===== config.mk =====
export PLATFORM = asap7
export DESIGN_NAME = pipe_hazard_ctrl
export DESIGN_NICKNAME = d
export VERILOG_FILES = /design/src/rtl/pipe_hazard_ctrl.sv
export SDC_FILE = /design/constraint.sdc
export NUM_CORES = 1
export LEC_CHECK = 0
export BUFFER_PORTS_ARGS = -buffer_cell BUFx4_ASAP7_75t_R
export CORE_MARGIN = 2
export CORE_UTILIZATION = 36
export CORNER = BC
export DETAILED_ROUTE_END_ITERATION = 10
export PLACE_DENSITY = 0.78
export SYNTH_ARGS = -nofsm -noshare
export SYNTH_HDL_FRONTEND = slang
export SYNTH_SLANG_ARGS = --single-unit

===== constraint.sdc =====
# times in ps, capacitances in fF
create_clock -name clk -period 280 [get_ports clk]
set_clock_uncertainty 10 [all_clocks]
set_input_delay 56 -clock clk [delete_from_list [all_inputs] [get_ports clk]]
set_output_delay 56 -clock clk [all_outputs]
set_load 1 [all_outputs]

===== src/rtl/pipe_hazard_ctrl.sv =====
// Pipeline stall/flush sequencer: memory stalls, load-use bubbles, branch redirects, WFI sleep/wake.
// Optional stall performance counter enabled by defining STALL_PERF_EN.
module pipe_hazard_ctrl #(
  parameter int DRAIN_CYCLES = 3,
  parameter int CNT_W        = 16
) (
  input  logic             clk,
  input  logic             rst,
  input  logic             im_stall,
  input  logic             dm_stall,
  input  logic             load_use,
  input  logic             branch_taken,
  input  logic             wfi_dec,
  input  logic             irq_pending,
  output logic             pc_en,
  output logic             if_id_en,
  output logic             if_id_flush,
  output logic             id_ex_en,
  output logic             id_ex_flush,
  output logic             ex_mem_en,
  output logic             mem_wb_en,
  output logic             sleeping,
  output logic [CNT_W-1:0] stall_cnt
);

  localparam logic [1:0] ST_RUN   = 2'd0;
  localparam logic [1:0] ST_DRAIN = 2'd1;
  localparam logic [1:0] ST_SLEEP = 2'd2;
  localparam logic [1:0] ST_WAKE  = 2'd3;

  localparam int DW = (DRAIN_CYCLES > 1) ? $clog2(DRAIN_CYCLES) : 1;
  localparam logic [DW-1:0] DRAIN_INIT = DW'(DRAIN_CYCLES - 1);

  logic [1:0]    state_reg, state_next;
  logic [DW-1:0] drain_cnt_reg, drain_cnt_next;
  logic          mstall;

  assign mstall = im_stall | dm_stall;

  always_ff @(posedge clk or posedge rst) begin
    if (rst) begin
      state_reg     <= ST_RUN;
      drain_cnt_reg <= '0;
    end else begin
      state_reg     <= state_next;
      drain_cnt_reg <= drain_cnt_next;
    end
  end

  always_comb begin
    pc_en          = 1'b0;
    if_id_en       = 1'b0;
    if_id_flush    = 1'b0;
    id_ex_en       = 1'b0;
    id_ex_flush    = 1'b0;
    ex_mem_en      = 1'b0;
    mem_wb_en      = 1'b0;
    sleeping       = 1'b0;
    state_next     = state_reg;
    drain_cnt_next = drain_cnt_reg;

    if (!rst) begin
      if (mstall) begin
        // Memory stall freezes everything; pending decisions are retaken once it clears.
        sleeping = (state_reg == ST_SLEEP);
      end else begin
        case (state_reg)
          ST_RUN: begin
            id_ex_en  = 1'b1;
            ex_mem_en = 1'b1;
            mem_wb_en = 1'b1;
            if (branch_taken) begin
              pc_en       = 1'b1;
              if_id_en    = 1'b1;
              if_id_flush = 1'b1;
              id_ex_flush = 1'b1;
            end else if (load_use) begin
              id_ex_flush = 1'b1;
            end else if (wfi_dec && !irq_pending) begin
              id_ex_flush    = 1'b1;
              state_next     = ST_DRAIN;
              drain_cnt_next = DRAIN_INIT;
            end else begin
              pc_en    = 1'b1;
              if_id_en = 1'b1;
            end
          end
          ST_DRAIN: begin
            id_ex_en    = 1'b1;
            id_ex_flush = 1'b1;
            ex_mem_en   = 1'b1;
            mem_wb_en   = 1'b1;
            if (irq_pending) begin
              state_next = ST_WAKE;
            end else if (drain_cnt_reg == '0) begin
              state_next = ST_SLEEP;
            end else begin
              drain_cnt_next = drain_cnt_reg - DW'(1);
            end
          end
          ST_SLEEP: begin
            sleeping = 1'b1;
            if (irq_pending) begin
              state_next = ST_WAKE;
            end
          end
          default: begin
            // Discard the WFI held in IF/ID and resume fetch at the next PC.
            pc_en       = 1'b1;
            if_id_en    = 1'b1;
            if_id_flush = 1'b1;
            id_ex_en    = 1'b1;
            id_ex_flush = 1'b1;
            ex_mem_en   = 1'b1;
            mem_wb_en   = 1'b1;
            state_next  = ST_RUN;
          end
        endcase
      end
    end
  end

`ifdef STALL_PERF_EN
  logic [CNT_W-1:0] stall_cnt_reg;

  always_ff @(posedge clk or posedge rst) begin
    if (rst) begin
      stall_cnt_reg <= '0;
    end else if (!pc_en && (stall_cnt_reg != '1)) begin
      stall_cnt_reg <= stall_cnt_reg + CNT_W'(1);
    end
  end

  assign stall_cnt = stall_cnt_reg;
`else
  assign stall_cnt = '0;
`endif

endmodule


==> impl_metrics.csv, run 1 <==
group,metric,value,unit
run_status,run_status,"completed",
cts,cts_post_setup_buffers_inserted,0,
die,die_area,70.24,um^2
sta,timing.final.max_slew_violations,0,
pwr,power_switching_share,44.09,%
sta,rsz_0062_raised_after_global_routing,"false",
layout,utilization,49.75,%
sta,transition_time_at_the_pin_with_the_least_slew_margin,65.58,ps
route,wirelength_m2,50,um
cts,cts-buffers-inserted,3,
sta,timing_hold_violations_final,0,
sta,timing.final.setup_violations,0,
route,detail-route-antenna-nets,0,
cts,total_number_of_clock_tree_sinks,4,
die,die-width,8.381,um
cts,clk_root_buffer_cell,"BUFx2_ASAP7_75t_R",
synth,ys.warnings.count,1,
setup_path,worstSetupStartpointType,"flop",
sta,min_period_over_period,81.61,%
synth,cell_types_with_the_highest_counts_after_synthesis,"BUFx2_ASAP7_75t_R, INVx1_ASAP7_75t_R, OA21x2_ASAP7_75t_R, DFFASRHQNx1_ASAP7_75t_R",
setup_path,required,214,ps
pwr,power.leakage,4.205,nW
synth,synthCells,64,
pwr,share_seq_of_total_power,40.0,%
synth,cell_types_with_the_largest_area_share_after_synthesis,"DFFASRHQNx1_ASAP7_75t_R, BUFx2_ASAP7_75t_R, OA21x2_ASAP7_75t_R",
layout,finalNetCount,89,
layout,antenna-diode-count,0,
synth,synth_async_sr_flop_share,100.0,%
sta,totalNegativeSetupSlack,0,ps
cts,cts_tree,"built",
synth,post-synth-top-area-cell,"DFFASRHQNx1_ASAP7_75t_R",
setup_path,critical_path_arrival,163,ps
setup_path,worst_reg_to_reg_setup_slack,112,ps
place,count_of_buffers_from_port_buffering,15,
route,postRouteWirelength,160,um
place,postPlaceCellArea,8.486,um^2
setup_path,critical_path.cell_chain,"INVx2 -> AOI211x1 -> OA21x2 -> BUFx4",
pwr,p_int,0.00008552,W
die,core_region_area,17.50,um^2
synth,synth.cell_area,6.911,um^2
global_route,grt_max_degree,10,
layout,post_route_cells_drive_above_1_share,39.24,%
global_route,grt_remaining_overflow,0,
worst_hold_path,min-delay-path-class,"input port to async pin",
setup_path,worst_path_largest_cell_delay,64,ps
synth,synth_cell_type_count,24,
die,io_pins,32,
sta,finalWorstPathRequiredPeriod,228.5,ps
sta,layout_setup_ws,51.49,ps
setup_path,worst-setup-path-type,"flop to output port",
setup_path,crit_fanout,9,
synth,ys_seq_area_share,21.94,%
synth,yosysMostFrequentCell,"BUFx2_ASAP7_75t_R",
pwr,power_frac_comb,45.0,%
global_route,vias_in_the_first_global_route,537,
layout,area_growth_synth_to_finish,25.95,%
place,dp_worst_setup_slack,61.60,ps
route,drt_iter0_drc,27,
place,hpwlAfterDp,143.2,um
synth,ys_seq_elements,4,
synth,synth_flop_cell,"DFFASRHQNx1_ASAP7_75t_R",
route,m4RoutedLength,23,um
sta,timing.fmax,4376,MHz
place,gp_congestion,0.4746,
die,initial_core_util,39.50,%
route,drt_drc_violations_left,0,
cts,clk-insertion-delay-late,25,ps
pwr,clock_power_share,15.0,%
cts,cts-hold-fix-buffers,0,
route,m3RoutedLength,69,um
cts,h-tree-depth,1,
setup_path,timing.critical_path.to_type,"output port",
setup_path,cell_type_of_the_slowest_stage_on_the_worst_timing_path,"DFFASRHQNx1_ASAP7_75t_R",
cts,clk_path_buf_depth,2,
pwr,power.switching,0.00006745,W
route,detail_route.wl_per_cell,1.468,um
job,maxCapViolations,0,
global_route,wire_length_of_the_first_global_routing_pass,261,um
die,rows,15,
layout,final_area,8.704,um^2
cts,cts_resized,0,
pwr,max-vdd-ir-drop,4489,uV
sta,slew_headroom,79.51,%
cts,path_clk_slew,8,ps
synth,synth_area_per_cell,0.1080,um^2
pwr,powerDensity,17570,mW/mm^2
global_route,grt_usage,2.940,%
die,y_dimension_of_the_die,8.381,um
route,drt_first_pass_iters,2,
synth,synth_top_area_share,21.94,%
route,viasPerCell,4.807,
route,dr_total_vias,524,
[cell type report]
class                   count  area (um^2)
repair buffers             15        1.531
tie cells                  20       0.8748
well taps                  30       0.8748
flip-flops and latches      4        1.516
clock buffers               3       0.2187
fillers                   108        8.792
multi-input cells          29        3.251
inverters                   8       0.4374
[routing by layer]
metal	GRT usage (%)	vias up	share of wire, %
M7	0	-	0
M6	0	0	0
M5	2.572	0	11
M4	1.063	17	14
M3	5.152	44	43
M2	5.794	259	31
M1	-	204	-
[metrics by stage]
| step | instances | hold WS (ps) | total power [W] |
|---|---|---|---|
| finish | 109 | 32.15 | 0.0001530 |
| global route | 109 | 32.49 | 0.0001595 |
| CTS | 109 | 31.95 | 0.0001532 |
| detailed placement | 106 | 38.65 | 0.0001301 |
| global placement | 106 | 39.39 | 0.0001297 |
| floorplan | 82 | 36.30 | 0.0001272 |
[cell usage in the layout (no fill, tap or decap), types with 3 or more instances in the layout]
| master | n |
|---|---|
| BUFx4_ASAP7_75t_R | 15 |
| OA211x2_ASAP7_75t_R | 3 |
| INVx1_ASAP7_75t_R | 5 |
| TIEHIx1_ASAP7_75t_R | 4 |
| TIELOx1_ASAP7_75t_R | 16 |
| OA21x2_ASAP7_75t_R | 5 |
| AND3x1_ASAP7_75t_R | 3 |
| BUFx2_ASAP7_75t_R | 3 |
| DFFASRHQNx1_ASAP7_75t_R | 4 |
| AO21x1_ASAP7_75t_R | 3 |
[critical path: cells and delay by family (launching register included)]
family,cells,cell delay [ps]
DFF,1,64
buffers and inverters,2,42
AOI/OAI and AO/OA,2,31
[final timing paths]
path / from / depth (start not counted) / endpoint
max: state_reg[1] / 4 / pc_en
min: rst / 2 / state_reg[1]
max reg2reg: state_reg[0] / 3 / drain_cnt_reg[1]
min reg2reg: drain_cnt_reg[0] / 1 / drain_cnt_reg[0]
max in group asynchronous: rst / 2 / drain_cnt_reg[1]
min in group clk: drain_cnt_reg[0] / 1 / drain_cnt_reg[0]
[kinds of logic (layout without fill, tap and decap cells)]
kind of cell    count (synthesis)  in the layout  synth area share (%)
other cells                     2             20                 1.266
compound gates                 16             16                 25.53
buf+inv                        29             26                 29.75
simple gates                   13             13                 21.52
flops                           4              4                 21.94
[power by group through the flow]
stage	sequential, W	clock [W]	combinational [W]
5_1_grt	0.0000626	0.0000241	0.0000728
6_report	0.0000612	0.0000230	0.0000688
2_1_floorplan	0.0000450	0	0.0000822
4_1_cts	0.0000610	0.0000233	0.0000688
3_5_place_dp	0.0000614	0	0.0000687
3_3_place_gp	0.0000617	0	0.0000680
(Power assumes the default switching activity.)
==> inputs of run 2 (changes only) <==
ABC_AREA = 1   (was default)
PLACE_DENSITY = 0.76   (was 0.78)
clock period = 210 ps   (was 280 ps; I/O delays follow)
==> run 2 against run 1 <==
  * Combinational power grew to 4.3 times the previous value
  * Power increased by 150%
  * Via count up 25%
  * Cell area grew 41%
  * Worst hold slack worse by 18 ps
  * Synthesized cell count grew 31%
  * Clock power rose by 27%
  * Area after synthesis grew 32%
  * Largest cell class unchanged
  * Critical endpoint unchanged
  * Worst setup slack got worse by 51 ps
==> impl_metrics.csv, run 2 <==
group,metric,value,unit
place,place_inst,136,
layout,num-fill-cells,130,
route,dr_total_vias,657,
route,detail-route-antenna-nets,0,
synth,synth_flop_cell,"DFFASRHQNx1_ASAP7_75t_R",
layout,seq_area,1.516,um^2
sta,slew_headroom,87.07,%
synth,cell_types_with_the_highest_counts_after_synthesis,"BUFx2_ASAP7_75t_R, INVx1_ASAP7_75t_R, NAND2x2_ASAP7_75t_R, NOR2x1_ASAP7_75t_R, NAND2x1_ASAP7_75t_R",
route,drt_first_pass_iters,2,
pwr,design_power_total,0.0003805,W
cts,clk_root_buffer_cell,"BUFx2_ASAP7_75t_R",
sta,timing.fmax,4766,MHz
layout,fin_cells,147,
die,core_region_area,24.14,um^2
sta,rsz_0062_raised_after_global_routing,"true",
die,die-width,9.035,um
layout,layout.cells.most_common,"TIELOx1_ASAP7_75t_R",
layout,antenna-diode-count,0,
global_route,grt_remaining_overflow,0,
cts,h-tree-depth,1,
synth,synth_top_area_share,16.61,%
place,dp_worst_setup_slack,10.11,ps
global_route,vias_in_the_first_global_route,679,
sta,min_period_over_period,99.90,%
cts,path_clk_slew,7,ps
die,die_area,81.63,um^2
synth,synth_cell_type_count,23,
pwr,max-vdd-ir-drop,9014,uV
synth,synth_async_sr_flop_share,100.0,%
job,maxCapViolations,0,
place,gp_congestion,0.4641,
layout,post_route_cells_drive_above_1_share,45.05,%
cts,clk-insertion-delay-late,25,ps
cts,clk_path_buf_depth,2,
setup_path,crit_fanout,4,
sta,finalWorstPathRequiredPeriod,209.8,ps
pwr,powerDensity,31110,mW/mm^2
sta,timing.final.setup_violations,0,
sta,layout_setup_ws,0.1999,ps
sta,timing.final.max_slew_violations,0,
synth,ys.warnings.count,1,
setup_path,worst-setup-path-type,"flop to output port",
layout,finalNetCount,121,
die,io_pins,32,
setup_path,timing.critical_path.to_type,"output port",
setup_path,worstSetupStartpointType,"flop",
synth,yosysMostFrequentCell,"BUFx2_ASAP7_75t_R",
synth,synth_area_per_cell,0.1087,um^2
synth,ys_seq_area_share,16.61,%
route,viasPerCell,4.469,
synth,synth.cell_area,9.127,um^2
worst_hold_path,min-delay-path-class,"input port to async pin",
place,count_of_buffers_from_port_buffering,15,
cts,cts_tree,"built",
die,initial_core_util,37.80,%
route,postRouteWirelength,196,um
pwr,power.leakage,7.146,nW
die,rows,18,
synth,post-synth-top-area-cell,"DFFASRHQNx1_ASAP7_75t_R",
cts,cts-buffers-inserted,3,
layout,mostFrequentLayoutCells,"TIELOx1_ASAP7_75t_R, BUFx4_ASAP7_75t_R, BUFx3_ASAP7_75t_R",
route,drt_iter0_drc,1,
die,y_dimension_of_the_die,9.035,um
cts,total_number_of_clock_tree_sinks,4,
place,hpwlAfterDp,179,um
setup_path,required,158,ps
route,drt_drc_violations_left,0,
global_route,grt_max_degree,7,
synth,ys_seq_elements,4,
layout,area_growth_synth_to_finish,34.03,%
route,detail_route.wl_per_cell,1.333,um
sta,transition_time_at_the_pin_with_the_least_slew_margin,41.38,ps
run_status,run_status,"completed",
sta,whs,14.64,ps
setup_path,critical_path_arrival,158,ps
synth,cell_types_with_the_largest_area_share_after_synthesis,"DFFASRHQNx1_ASAP7_75t_R, BUFx2_ASAP7_75t_R, NAND2x2_ASAP7_75t_R",
global_route,grt_usage,3.055,%
global_route,wire_length_of_the_first_global_routing_pass,312,um
cts,cts-hold-fix-buffers,0,
sta,timing_hold_violations_final,0,
layout,multi_input_combinational_cell_area,5.351,um^2
synth,synthCells,84,
## run 2: cell types whose count changed after synthesis, sizes merged, moves of 4 or more
cell,previous run,this run
INV,8,14
OAI21,2,6
OA21,5,1
NAND3,0,5
NOR2,1,9
NAND2,2,15
## run 2: where the power goes
group | switching [W] | total, W | internal [W]
clock | 0.0000104 | 0.0000292 | 0.0000188
sequential | 0.00000891 | 0.0000570 | 0.0000481
combinational | 0.000165 | 0.000294 | 0.000129
## run 2: worst paths after layout
kind	startpoint	end	slack [ps]	cells after the start
setup / recovery	state_reg[1]	pc_en	0.2	6
hold / removal	rst	state_reg[1]	15	2
setup reg to reg	state_reg[1]	drain_cnt_reg[0]	32	9
hold reg to reg	drain_cnt_reg[1]	drain_cnt_reg[1]	44	3
max in group asynchronous	rst	drain_cnt_reg[0]	164	2
min in group clk	irq_pending	state_reg[1]	43	4
## run 2: layout make-up
class                           count  area share (%)
Multi-Input combinational cell     45           43.74
Timing Repair Buffer               25           19.90
Sequential cell                     4           12.40
Tap cell                           36           8.582
Tie cell                           20           7.151
Inverter                           14           6.436
Clock buffer                        3           1.788
## run 2: metrics by stage
stage	setup TNS [ps]	util, %	instance area [um^2]
final	0	50.66	12.23
after global routing	-8.775	50.66	12.23
after CTS	-0.5946	50.54	12.20
after detailed placement	0	46.74	11.28
after global placement	0	46.74	11.28
after floorplan	0	-	9.914
## run 2: metal layers
metal / global-route usage (%) / up-vias / wire length, um
M4: 1.335 / 15 / 20
M1: - / 270 / -
M2: 5.625 / 331 / 66
M5: 1.509 / 0 / 9
M7: 0 / - / 0
M6: 0 / 0 / 0
M3: 6.390 / 41 / 99
## run 2: logic make-up (layout without fill, tap and decap cells)
| logic type | after synthesis | after routing | synth area share (%) |
|---|---|---|---|
| other cells | 2 | 20 | 0.9585 |
| buf+inv | 33 | 42 | 23.80 |
| simple gates | 34 | 34 | 44.89 |
| flops | 4 | 4 | 16.61 |
| compound gates | 11 | 11 | 13.74 |
## run 2: repair_timing
action                                  CTS  global route
endpoints found under the setup margin    4             2
pin swaps                                 2             3
gates resized for setup                   0             2
setup buffers                             8             0
## run 2: worst max-delay path: stages (launching register included)
cell	delay, ps
DFFASRHQNx1_ASAP7_75t_R	37
BUFx3_ASAP7_75t_R	20
INVx5_ASAP7_75t_R	7
NAND2x2_ASAP7_75t_R	9
AND2x4_ASAP7_75t_R	16
OA211x2_ASAP7_75t_R	29
BUFx4f_ASAP7_75t_R	14
==> inputs of run 3 (changes only) <==
ABC_AREA = default   (was 1)
PLACE_DENSITY = 0.8   (was 0.76)
==> run 3 against run 2 <==
  * Cell area decreased by 27%
  * Global-route usage decreased by 0.21 points
  * Wire length decreased by 19%
  * Die area decreased by 14%
  * Sequential share of layout area increased by 4.6 points
  * Fmax increased by 7.7%
  * Largest power group unchanged
  * Clock-buffer cell count unchanged
  * Critical path depth decreased by 2
==> impl_metrics.csv, run 3 (same netlist as run 1, synthesis figures left out) <==
group,metric,value,unit
run_status,run_status,"completed",
place,dp_worst_setup_slack,19.93,ps
layout,num-fill-cells,100,
route,m3RoutedLength,68,um
sta,rsz_0062_raised_after_global_routing,"false",
sta,transition_time_at_the_pin_with_the_least_slew_margin,43.06,ps
route,drt_drc_violations_left,0,
setup_path,reg2reg_depth,4,
setup_path,reg2reg_to,"drain_cnt_reg[1]",
global_route,grt_remaining_overflow,0,
sta,slew_headroom,86.54,%
layout,finalNetCount,91,
layout,mostFrequentLayoutCells,"TIELOx1_ASAP7_75t_R, BUFx4_ASAP7_75t_R, INVx1_ASAP7_75t_R, OA21x2_ASAP7_75t_R",
pwr,clock_power_share,13.8,%
global_route,vias_in_the_first_global_route,511,
die,core_region_area,17.50,um^2
setup_path,worstSetupStartpointType,"flop",
die,io_pins,32,
pwr,power.switching,0.00009241,W
cts,cts-hold-fix-buffers,0,
die,y_dimension_of_the_die,8.381,um
layout,antenna-diode-count,0,
die,initial_core_util,39.50,%
job,maxCapViolations,0,
pwr,powerDensity,24360,mW/mm^2
setup_path,critical_path_arrival,143,ps
setup_path,worst-setup-path-type,"flop to output port",
route,drt_iter0_drc,8,
pwr,power.leakage,4.411,nW
pwr,max-vdd-ir-drop,6346,uV
place,postPlaceCellArea,8.573,um^2
cts,clk-insertion-delay-late,25,ps
die,rows,15,
place,gp_congestion,0.4803,
sta,timing.fmax,5135,MHz
setup_path,cell_type_of_the_slowest_stage_on_the_worst_timing_path,"DFFASRHQNx1_ASAP7_75t_R",
die,die-width,8.381,um
pwr,power_frac_comb,57.2,%
cts,clk_root_buffer_cell,"BUFx2_ASAP7_75t_R",
cts,path_clk_slew,7,ps
place,count_of_buffers_from_port_buffering,15,
cts,clk_path_buf_depth,2,
route,viasPerCell,4.748,
cts,total_number_of_clock_tree_sinks,4,
worst_hold_path,min-delay-path-class,"input port to async pin",
layout,final_area,8.938,um^2
die,die_area,70.24,um^2
route,postRouteWirelength,159,um
pwr,share_seq_of_total_power,29.0,%
cts,cts-buffers-inserted,3,
sta,timing.final.max_slew_violations,0,
layout,utilization,51.08,%
cts,h-tree-depth,1,
setup_path,worst_path_largest_cell_delay,44,ps
global_route,wire_length_of_the_first_global_routing_pass,251,um
route,drt_first_pass_iters,2,
setup_path,timing.critical_path.to_type,"output port",
setup_path,required,158,ps
layout,post_route_cells_drive_above_1_share,40.74,%
global_route,grt_max_degree,10,
setup_path,crit_fanout,8,
place,hpwlAfterDp,142.9,um
layout,area_growth_synth_to_finish,29.32,%
pwr,p_int,0.0001253,W
setup_path,worst_reg_to_reg_setup_slack,53,ps
global_route,grt_usage,2.848,%
sta,layout_setup_ws,15.24,ps
route,detail-route-antenna-nets,0,
sta,min_period_over_period,92.74,%
setup_path,worst_reg2reg_path_startpoint,"drain_cnt_reg[0]",
route,wirelength_m2,54,um
route,dr_total_vias,527,
cts,cts_resized,0,
route,m4RoutedLength,24,um
sta,timing.final.setup_violations,0,
sta,totalNegativeSetupSlack,0,ps
route,detail_route.wl_per_cell,1.432,um
setup_path,critical_path.cell_chain,"BUFx3 -> AND3x1 -> OA21x2 -> BUFx4",
layout,layout.cells.most_common,"TIELOx1_ASAP7_75t_R",
sta,finalWorstPathRequiredPeriod,194.8,ps
cts,cts_tree,"built",
sta,timing_hold_violations_final,0,
pwr,power_switching_share,42.45,%
[run 3: repair_timing]
item / CTS / global route
setup buffers: 0 / 1
hold endpoints to repair: 0 / 0
endpoints found under the setup margin: 0 / 2
[run 3: critical path, delay by kind of cell (launching register included)]
family | cells | cell delay [ps]
AOI/OAI and AO/OA | 1 | 15
buffers and inverters | 2 | 39
DFF | 1 | 44
and+or+nand+nor | 1 | 19
[run 3: per-stage QoR]
stage	hold WS, ps	power, W	cells
after floorplan	29.84	0.0001696	82
after global placement	39.11	0.0001775	107
after detailed placement	38.92	0.0001788	107
after CTS	18.62	0.0002091	110
after global routing	18.24	0.0002267	111
final	18.66	0.0002177	111
[run 3: cell type report]
cell class	instances	area, um^2	share of cell area, %
sequential	4	1.516	16.97
clock buffer	3	0.2187	2.447
multi-input combinational	29	3.251	36.38
tie	20	0.8748	9.788
tap	30	0.8748	9.788
inverter	8	0.4374	4.894
timing repair buffer	17	1.764	19.74
[run 3: power groups by stage]
stage / clock network, W / logic, W / registers (W)
after floorplan: 0 / 0.000110 / 0.0000600
after global placement: 0 / 0.000104 / 0.0000737
after detailed placement: 0 / 0.000105 / 0.0000738
after CTS: 0.0000305 / 0.000105 / 0.0000735
after global routing: 0.0000321 / 0.000131 / 0.0000635
final: 0.0000301 / 0.000125 / 0.0000631
[run 3: worst max-delay path by stage]
stage                     slack, ps         start           to
final                            15  state_reg[1]  if_id_flush
after global routing             11  state_reg[0]        pc_en
after CTS                       0.8  state_reg[0]        pc_en
after detailed placement         20   irq_pending        pc_en
after global placement           22   irq_pending        pc_en
after floorplan                  47  state_reg[1]        pc_en
[run 3: layer usage]
layer	part of all wire (%)	global-route usage, %
M3	43	5.287
M2	34	5.484
M5	6.9	1.555
M7	0	0
M4	15	1.713
M6	0	0
